File: src/rtl/led_display_package.sv
// rtl/led_display_package.sv - shared constants, state type and pixel helper for the LED display driver
package led_display_package;

    localparam int GL_NUM_COLS      = 64;
    localparam int GL_NUM_ADDR_ROWS = 16;
    localparam int GL_COLOR_DEPTH   = 4;

    // Upper bound on one colour field (NUM_COLS*COLOR_DEPTH) accepted by field_pixel_bit
    localparam int GL_MAX_FIELD_W = 4096;
    localparam int GL_IDX_W       = 12;

    typedef enum logic [2:0] {
        IDLE,
        SHIFT,
        BLANK,
        LATCH,
        DISPLAY
    } drv_state_t;

    function automatic logic field_pixel_bit(
        input logic [GL_MAX_FIELD_W-1:0] field,
        input int                        col,
        input int                        depth,
        input int                        plane
    );
        logic [GL_IDX_W-1:0] idx;
        idx = GL_IDX_W'(col * depth + plane);
        return field[idx];
    endfunction

endpackage

File: src/rtl/led_display_bit_clk_gen.sv
// rtl/led_display_bit_clk_gen.sv - divided panel shift clock with data-advance and bit-end pulses
module led_display_bit_clk_gen #(
    parameter int CLK_DIV = 2
) (
    input  logic clk_in,
    input  logic n_reset_in,
    input  logic en,
    output logic bit_clk,
    output logic fall_tick,
    output logic bit_done
);

    localparam int DIV_W = $clog2(CLK_DIV + 1);
    localparam logic [DIV_W-1:0] DIV_LAST = DIV_W'(CLK_DIV - 1);

    logic [DIV_W-1:0] div_cnt;
    logic [DIV_W-1:0] div_next;
    logic             clk_next;
    logic             active;

    // en describes the coming cycle, so bit_clk is registered in step with the state
    always_comb begin
        div_next = '0;
        clk_next = 1'b0;
        if (active) begin
            if (div_cnt == DIV_LAST) begin
                div_next = '0;
                clk_next = ~bit_clk;
            end else begin
                div_next = div_cnt + 1'b1;
                clk_next = bit_clk;
            end
        end
    end

    assign fall_tick = en && (div_next == '0) && !clk_next;
    assign bit_done  = active && bit_clk && (div_cnt == DIV_LAST);

    always_ff @(posedge clk_in or negedge n_reset_in) begin
        if (!n_reset_in) begin
            div_cnt <= '0;
            bit_clk <= 1'b0;
            active  <= 1'b0;
        end else if (en) begin
            div_cnt <= div_next;
            bit_clk <= clk_next;
            active  <= 1'b1;
        end else begin
            div_cnt <= '0;
            bit_clk <= 1'b0;
            active  <= 1'b0;
        end
    end

endmodule

File: src/rtl/led_display_driver_bcm.sv
// rtl/led_display_driver_bcm.sv - HUB75 row driver shifting bit planes with binary-coded-modulation OE timing
module led_display_driver_bcm
    import led_display_package::*;
#(
    parameter int NUM_COLS       = GL_NUM_COLS,
    parameter int NUM_ADDR_ROWS  = GL_NUM_ADDR_ROWS,
    parameter int COLOR_DEPTH    = GL_COLOR_DEPTH,
    parameter int CLK_DIV        = 2,
    parameter int BASE_OE_CYCLES = 8,
    localparam int ADDR_W = (NUM_ADDR_ROWS > 1) ? $clog2(NUM_ADDR_ROWS) : 1,
    localparam int ROW_W  = 3 * NUM_COLS * COLOR_DEPTH
) (
    input  logic              clk_in,
    input  logic              n_reset_in,
    input  logic              row_valid_in,
    input  logic [ROW_W-1:0]  row_top_in,
    input  logic [ROW_W-1:0]  row_bot_in,
    output logic              row_ready_out,
    output logic [ADDR_W-1:0] row_addr_out,
    output logic              frame_start_out,
    output logic              red_top_out,
    output logic              green_top_out,
    output logic              blue_top_out,
    output logic              red_bot_out,
    output logic              green_bot_out,
    output logic              blue_bot_out,
    output logic              bit_clk_out,
    output logic              latch_out,
    output logic              n_oe_out,
    output logic [ADDR_W-1:0] addr_out
);

    localparam int FW      = NUM_COLS * COLOR_DEPTH;
    localparam int COL_W   = $clog2(NUM_COLS + 1);
    localparam int PLANE_W = (COLOR_DEPTH > 1) ? $clog2(COLOR_DEPTH) : 1;
    localparam int OE_W    = $clog2(BASE_OE_CYCLES + 1) + COLOR_DEPTH;
    localparam int LAT_W   = $clog2(2 * CLK_DIV + 1);
    localparam logic [PLANE_W-1:0] PLANE_LAST = PLANE_W'(COLOR_DEPTH - 1);

    drv_state_t        state, state_next;
    logic [PLANE_W-1:0] plane, plane_sel;
    logic [COL_W-1:0]   col_cnt, col_sel;
    logic [LAT_W-1:0]   lat_cnt;
    logic [OE_W-1:0]    oe_cnt;
    logic [ROW_W-1:0]   top_sh, bot_sh, src_top, src_bot;
    logic [ADDR_W-1:0]  cap_addr;
    logic [5:0]         pix;
    logic               accept, fall_tick, bit_done;

    assign accept = row_valid_in && row_ready_out;

    led_display_bit_clk_gen #(
        .CLK_DIV(CLK_DIV)
    ) u_bit_clk_gen (
        .clk_in    (clk_in),
        .n_reset_in(n_reset_in),
        .en        (state_next == SHIFT),
        .bit_clk   (bit_clk_out),
        .fall_tick (fall_tick),
        .bit_done  (bit_done)
    );

    always_comb begin
        state_next = state;
        case (state)
            IDLE:    if (accept) state_next = SHIFT;
            SHIFT:   if (bit_done && col_cnt == '0) state_next = BLANK;
            BLANK:   state_next = LATCH;
            LATCH:   if (lat_cnt == '0) state_next = DISPLAY;
            DISPLAY: if (oe_cnt == '0) state_next = (plane == PLANE_LAST) ? IDLE : SHIFT;
            default: state_next = IDLE;
        endcase
    end

    // The first bit of a plane is loaded on the edge entering SHIFT, before the
    // shadow registers / plane counter have caught up, so look one step ahead.
    always_comb begin
        src_top   = (state == IDLE) ? row_top_in : top_sh;
        src_bot   = (state == IDLE) ? row_bot_in : bot_sh;
        plane_sel = plane;
        if (state == IDLE)
            plane_sel = '0;
        else if (state == DISPLAY)
            plane_sel = plane + 1'b1;
        col_sel = (state == SHIFT) ? col_cnt - 1'b1 : COL_W'(NUM_COLS - 1);
        pix[5] = field_pixel_bit(GL_MAX_FIELD_W'(src_top[3*FW-1:2*FW]), 32'(col_sel), COLOR_DEPTH, 32'(plane_sel));
        pix[4] = field_pixel_bit(GL_MAX_FIELD_W'(src_top[2*FW-1:FW]),   32'(col_sel), COLOR_DEPTH, 32'(plane_sel));
        pix[3] = field_pixel_bit(GL_MAX_FIELD_W'(src_top[FW-1:0]),      32'(col_sel), COLOR_DEPTH, 32'(plane_sel));
        pix[2] = field_pixel_bit(GL_MAX_FIELD_W'(src_bot[3*FW-1:2*FW]), 32'(col_sel), COLOR_DEPTH, 32'(plane_sel));
        pix[1] = field_pixel_bit(GL_MAX_FIELD_W'(src_bot[2*FW-1:FW]),   32'(col_sel), COLOR_DEPTH, 32'(plane_sel));
        pix[0] = field_pixel_bit(GL_MAX_FIELD_W'(src_bot[FW-1:0]),      32'(col_sel), COLOR_DEPTH, 32'(plane_sel));
    end

    always_ff @(posedge clk_in or negedge n_reset_in) begin
        if (!n_reset_in) begin
            state           <= IDLE;
            plane           <= '0;
            col_cnt         <= '0;
            lat_cnt         <= '0;
            oe_cnt          <= '0;
            top_sh          <= '0;
            bot_sh          <= '0;
            cap_addr        <= '0;
            row_ready_out   <= 1'b1;
            row_addr_out    <= '0;
            frame_start_out <= 1'b0;
            latch_out       <= 1'b0;
            n_oe_out        <= 1'b1;
            addr_out        <= '0;
            {red_top_out, green_top_out, blue_top_out,
             red_bot_out, green_bot_out, blue_bot_out} <= '0;
        end else begin
            state           <= state_next;
            row_ready_out   <= (state_next == IDLE);
            latch_out       <= (state_next == LATCH);
            n_oe_out        <= (state_next != DISPLAY);
            frame_start_out <= accept && (row_addr_out == '0);

            if (accept) begin
                top_sh       <= row_top_in;
                bot_sh       <= row_bot_in;
                cap_addr     <= row_addr_out;
                plane        <= '0;
                row_addr_out <= (row_addr_out == ADDR_W'(NUM_ADDR_ROWS - 1)) ? '0 : row_addr_out + 1'b1;
            end

            if (fall_tick) begin
                col_cnt <= col_sel;
                {red_top_out, green_top_out, blue_top_out,
                 red_bot_out, green_bot_out, blue_bot_out} <= pix;
            end

            if (state == SHIFT && state_next == BLANK && plane == '0)
                addr_out <= cap_addr;

            if (state == BLANK)
                lat_cnt <= LAT_W'(2 * CLK_DIV - 1);
            else if (state == LATCH)
                lat_cnt <= lat_cnt - 1'b1;

            // Plane p is lit for BASE_OE_CYCLES << p cycles
            if (state == LATCH)
                oe_cnt <= (OE_W'(BASE_OE_CYCLES) << plane) - 1'b1;
            else if (state == DISPLAY)
                oe_cnt <= oe_cnt - 1'b1;

            if (state == DISPLAY && state_next == SHIFT)
                plane <= plane + 1'b1;
        end
    end

endmodule

File: config.mk
export PLATFORM = ihp-sg13g2
export DESIGN_NAME = led_display_driver_bcm
export DESIGN_NICKNAME = d
export VERILOG_FILES = /design/src/rtl/led_display_package.sv /design/src/rtl/led_display_bit_clk_gen.sv /design/src/rtl/led_display_driver_bcm.sv
export SDC_FILE = /design/constraint.sdc
export NUM_CORES = 2
export LEC_CHECK = 0
export BUFFER_PORTS_ARGS = -buffer_cell sg13g2_buf_4
export CORE_AREA = 20 20 516 519
export DETAILED_ROUTE_END_ITERATION = 10
export DIE_AREA = 0 0 536 539
export PLACE_DENSITY = 0.86
export SETUP_SLACK_MARGIN = 0.3
export SLEW_MARGIN = 20
export SYNTH_ARGS = -nofsm -noshare
export SYNTH_HDL_FRONTEND = slang
export SYNTH_SLANG_ARGS = --single-unit
File: constraint.sdc
create_clock -name clk_in -period 3.9 [get_ports clk_in]
set_input_delay 0.585 -clock clk_in [delete_from_list [all_inputs] [get_ports clk_in]]
set_output_delay 0.585 -clock clk_in [all_outputs]
set_load 0.1 [all_outputs]
Word-level counts from Yosys, hierarchy flattened

Cells that the tools add are included.

Add/subtract/negate cells: 8
Order comparisons: 1
Eq/ne operators: 11
Shifts and indexed selects: 1
Mux-type cells: 37
Bitwise operators: 1
Reductions and logical operators: 22

Operators with widths:

| operator                                                               | number |
|---|---|
| 768-bit 2-to-1 mux                                                     | 2 |
| 1-bit binary-select mux with 12-bit select                             | 6 |
| 3-bit 2-to-1 mux                                                       | 6 |
| 8-bit 2-to-1 mux                                                       | 2 |
| 8-bit by 1-bit subtractor with 8-bit output, second input constant     | 2 |
| 3-bit one-hot mux with 5 select lines                                  | 1 |
| 2-bit 2-to-1 mux                                                       | 7 |
| 10-bit by 13-bit < comparator with 1-bit output, second input constant | 1 |
| 3-bit by 2-bit equality test with 1-bit output, second input constant  | 4 |
| 1-bit 2-to-1 mux                                                       | 11 |
| 9-bit by 2-bit adder with 10-bit output                                | 1 |
| 1-bit logical AND                                                      | 10 |
| 3-bit zero test                                                        | 3 |
| 8-bit zero test                                                        | 1 |
| 4-bit by 2-bit << shifter with 8-bit output, first input constant      | 1 |
| 7-bit zero test                                                        | 1 |
| 7-bit 2-to-1 mux                                                       | 1 |
| 7-bit by 1-bit subtractor with 7-bit output, second input constant     | 1 |
| 3-bit by 1-bit equality test with 1-bit output, second input constant  | 2 |
| 2-bit nonzero test                                                     | 3 |
| 2-bit by 1-bit adder with 2-bit output, second input constant          | 2 |
| 4-bit by 1-bit adder with 4-bit output, second input constant          | 1 |
| 4-bit equality test, second input constant                             | 1 |
| 2-bit zero test                                                        | 2 |
| 9 further kinds                                                        | 9 |

Register bits after elaboration: 1585
Bits of input ports: 1539
Output and inout port bits: 19
Logic and storage cells: 104

Longest topological paths before layout

Word-level depth: 8
Gate-level depth with buffers: 17
Mapped depth without buffers: 10

By module

A second synthesis with hierarchy kept.

Cells, all modules: 5997
Area total of the unflattened synthesis: 140636.3 µm²

Modules (own cells, without submodules):

| module                  | times used | cells each | area each (µm²) | seq. area each (µm²) |
|---|---|---|---|---|
| led_display_driver_bcm  | 1          | 5982       | 140329.7        | 77451.3 |
| led_display_bit_clk_gen | 1          | 15         | 306.6           | 196.0 |

Least setup slack after synthesis

Ideal clock, no wire load.

Path type: input-to-reg
From: input row_valid_in
To: register red_bot_out
Setup time: 128 ps
Arrival: 1782 ps
Data required time: 3772 ps
Setup slack: 1990 ps
Stages: 13
Path buffers: 4
Cell sequence: nor2b_1 buf_1 a221oi_1 a221oi_1 buf_2 nand2_2 buf_4 a21oi_2 buf_8 nand4_1 nor4_2 a21oi_1 a22oi_1

Longest elaborated chain between the ends: 6

RTL lines:

| item                                           | line                          | text |
|---|---|---|
| start: declaration                             | led_display_driver_bcm.sv:15  | `input logic row_valid_in,` |
| 1-bit logical AND                              | led_display_driver_bcm.sv:50  | `assign accept = row_valid_in && row_ready_out;` |
| 3-bit 2-to-1 mux                               | led_display_driver_bcm.sv:66  | `IDLE: if (accept) state_next = SHIFT;` |
| 3-bit one-hot mux with 5 select lines          | led_display_driver_bcm.sv:65  | `case (state)` |
| 3-bit by 1-bit equality test with 1-bit output | led_display_driver_bcm.sv:57  | `.en (state_next == SHIFT),` |
| named net u_bit_clk_gen.en                     | led_display_bit_clk_gen.sv:7  | `input logic en,` |
| 1-bit logical AND (2 in a row)                 | led_display_bit_clk_gen.sv:36 | `assign fall_tick = en && (div_next == '0) && !clk_next;` |
| end: declaration                               | led_display_driver_bcm.sv:24  | `output logic red_bot_out,` |

The timed path passes the listed nets, and every way through them passes these cells.
A chain may end at the register's enable or synchronous reset.

Worst setup path in the final report

From: register plane[1]
To: register red_bot_out

Longest elaborated chain between the ends: 7
Elaborated cells between the ends (all ways): 13
Those cells by class: add/sub (2); eq/ne (2); mux (7); reduce/logical (2)

RTL lines:

| item                                                                            | line                          | text |
|---|---|---|
| start: declaration                                                              | led_display_driver_bcm.sv:41  | `logic [PLANE_W-1:0] plane, plane_sel;` |
| start signal: assignment                                                        | led_display_driver_bcm.sv:148 | `plane <= plane + 1'b1;` |
| branches (longest 7 deep; another with 9-bit by 2-bit adder with 10-bit output) | -                             |  |

Parallel ways; which one is timed is not known. The select of a mux whose other input is x is not followed.

==> impl_results.md <==
- Clock Root Buffer: buf_16
- Largest net degree at the start of global routing: 17
- Worst path arrival time: approximately 3.7 ns
- Largest cells by area after synthesis: dfrbpq_1 55%, mux2_1 26%, nand2_1 2.5%
- Post-route ant nets: 0
- P_leak: 6.05 uW
- Most instantiated cells after synthesis: 2013 x mux2_1, 1585 x dfrbpq_1, 480 x nand2_1
- CP dominant cell by count: buf_1
- Max transition margin: 0.621
- Clock Path Buffers: 4
- Worst path max stage delay: about 0.63 ns
- TritonRoute pass-1 iters: 5
- Run status: finished with violations
- Total grt overflow: 0
- Failing checks: max-fanout violations
- Max-cap violations: 0
- Hold Buf Count CTS: 0
- Simple-gate share of the synthesized area: 0.0719
- RSZ-0062 raised after global routing: no
- Yosys cell types: 39
- Vias in the first global route: approximately 64k
- First-pass GRT wire length: 645000 um
- Worst Skew: about 0.017 ns
- Area Overhead vs Synth: 25.0%
- Initial DRC count: 5858
- Setup WS pre-CTS: approximately 0.28 ns
- Clock Latency Late Sink: 0.45 ns
- Die area: 289000 um2
- Proportion of layout cells with a drive suffix above 1: 0.231
- End of the critical path: red_bot_out
- CTS tree: built
- Reg2Reg Setup Slack: 0.53 ns
- Post-synthesis sequential area ratio: 0.551
- Post-Place Cells: roughly 8.2k
- Post-synthesis cell area: around 140000 um2
- H-tree Lvls: 5
- CP Max Fanout: 8
- Slowest-stage cell, CP: nand2_1
- Slew Limit Fails: 0
- Drt via density: around 7.6
- Setup_tns: 0 ns
- Initial antenna violation count: 3
- Fin crit share: 0.865
- Worst Hold Launch: addr_out[0]
- Final Hold Fails: 0
- Placer Congestion: between 0.6 and 0.7
- Routed WL: around 480000 um
- Row count: ~130
- Layout fillers: 9289
- Detailed-route DRC error count: 0
- Ports: roughly 1.6k
- Die Ht: between 500 and 600 um
- Cell family with most CP delay: simple AND/OR/NAND/NOR gates
- Synth top area share: 0.551
- CP Launch Point: plane[1]
- Via count: about 64k
- Hold crit path type: reg2reg
- Critical path class: reg2reg
- Cts bufs inserted: between 200 and 250
- Post-synthesis mux area share: 0.271
- Synth warn: 1
- Multi-input gate area: 56300 um2
- Synth Register Bits: 1585
- Fin util: 0.717
- # setup viols final: 0
- Clock Sink Count: between 1.5k and 2k
- Min Tclk post-route: 3.37 ns
- Reg-to-Reg End: red_bot_out
- WP depth: 14
- Req. time, crit path: around 4.2 ns
- Worst setup SP type: flop
- Crit path buf inv count: 5
- Global Route Usage Sum: 0.207
- Reg2Reg Depth: 14
- Register area: roughly 78000 um2
- Synth area leader: dfrbpq_1
- Post-Syn Area per Cell: around 23 um2
- Pins over their fanout limit: 1
- Layout Cells excl Fill: about 8.4k
- Fmax: about 300 MHz
- Launching point of the worst reg2reg path: plane[1]
- Largest family of logic cells by synthesized area: multiplexers
- N_taps: 0
- Critical Path, Cell by Cell: buf_1 -> buf_1 -> nor2_1 -> a22oi_1 -> nand2_1 -> buf_4 -> buf_2 -> buf_1 -> a221oi_1 -> a221oi_1 -> o21ai_1 -> nand4_1 -> nand3_1 -> a22oi_1
- Worst Max-Slew Pin Slew: 0.950 ns
- Mapped Cells: 6136
- Clk slew on worst S/H paths: 0.03 ns
- Hold-critical path depth: 2
- Fin worst setup slack: between 0.5 and 0.6 ns
- Overall Power: 40000 uW
- Drt wl/cell: 57.4 um
- Hpwl dp: 393000 um
- Worst VDD drop: 0.00803 V
- Core area: about 250000 um2
- Most frequent cell after synthesis: mux2_1
- PD cells: ~230 nW/um2
- Die span in x: 536 um
- Initial Util: 0.574
- Syn Nets: 7675
- Crit end category: flop
- Fin nets: approximately 10k
- Compound-Gate Fraction of Synth Area: 0.0549
- Ys flop type: dfrbpq_1
- Port bufs: approximately 1.6k
- XOR/XNOR share of the synthesized area: 0.00144
-- worst reg2reg max path, delay by kind of cell, from the launching register on --
family | cells | stage delay, ns
simple gates | 4 | 1.27
buf+inv | 5 | 1.12
flops | 1 | 0.19
compound gates | 5 | 0.66
-- layer usage --
layer / global-route usage / routed length (um) / vias up
Metal1: - / - / 28170
Metal2: 0.437 / 205000 / 31472
Metal3: 0.368 / 237000 / 4007
Metal4: 0.0243 / 35600 / 275
Metal5: 0.00622 / 5850 / -
-- flip-flops by register name (all words and copies together) (netlist names), 2 cells and up --
signal                 flops
bot_sh                   768
addr_out                   4
u_bit_clk_gen.div_cnt      2
oe_cnt                     8
row_addr_out               4
top_sh                   768
state                      3
cap_addr                   4
col_cnt                    7
plane                      2
lat_cnt                    3
-- logic make-up after synthesis --
kind of cell / Yosys count
and+or+nand+nor: 1201
xor gates and xnor gates: 14
buffers and inverters: 551
DFF: 1585
AOI/OAI and AO/OA: 728
muxes: 2057
-- final cells by class --
cell class                      count  area share
Antenna cell                        4    0.000124
Timing Repair Buffer             2552       0.172
Sequential cell                  1585       0.441
Clock buffer                      256      0.0660
Clock inverter                      1   0.0000309
Multi-Input combinational cell   4000       0.320
Inverter                           30    0.000980
-- where the power goes --
part	total (uW)	switching, uW	internal [uW]
Combinational	2280	966	1310
Sequential	23100	352	22800
Clock	14600	5050	9540
Total	40000	6370	33600
-- how the worst min path moves through the flow --
| stage | end | slack (ns) |
|---|---|---|
| finish | addr_out[0] | 0.28 |
| global route | bot_sh[590] | 0.17 |
| CTS | bot_sh[264] | 0.18 |
| detailed placement | green_bot_out | 0.28 |
| global placement | u_bit_clk_gen.div_cnt[0] | 0.26 |
| floorplan | u_bit_clk_gen.div_cnt[0] | 0.25 |
-- stage by stage --
step	area [um2]	hold WS, ns
3_5_place_dp	164000	0.282
3_3_place_gp	164000	0.261
5_1_grt	176000	0.170
6_report	176000	0.284
4_1_cts	176000	0.179
2_1_floorplan	141000	0.250
-- repair_timing --
action / in CTS / in global routing
setup buffers: 0 / 6
pin swaps: 0 / 2
endpoints found under the setup margin: 1 / 2
gates cloned: 0 / 0
resized for setup: 1 / 2
endpoints found under the hold margin: 0 / 0
-- cells in the final DEF (no fill, tap or decap), drive strengths merged, types with 28 or more instances in the layout --
cell type  Yosys  routed
a21o          28      28
a21oi        183     183
a221oi       150     150
a22oi        108     108
and2          55      55
buf          521    2808
dfrbpq      1585    1585
inv           30      31
mux2        2013    2013
mux4          44      44
nand2        483     483
nand2b        69      69
nand3        257     257
nand4         41      41
nor2         149     149
nor3          66      66
o21ai        259     259
No activity file was read; power rests on OpenSTA's default activity.
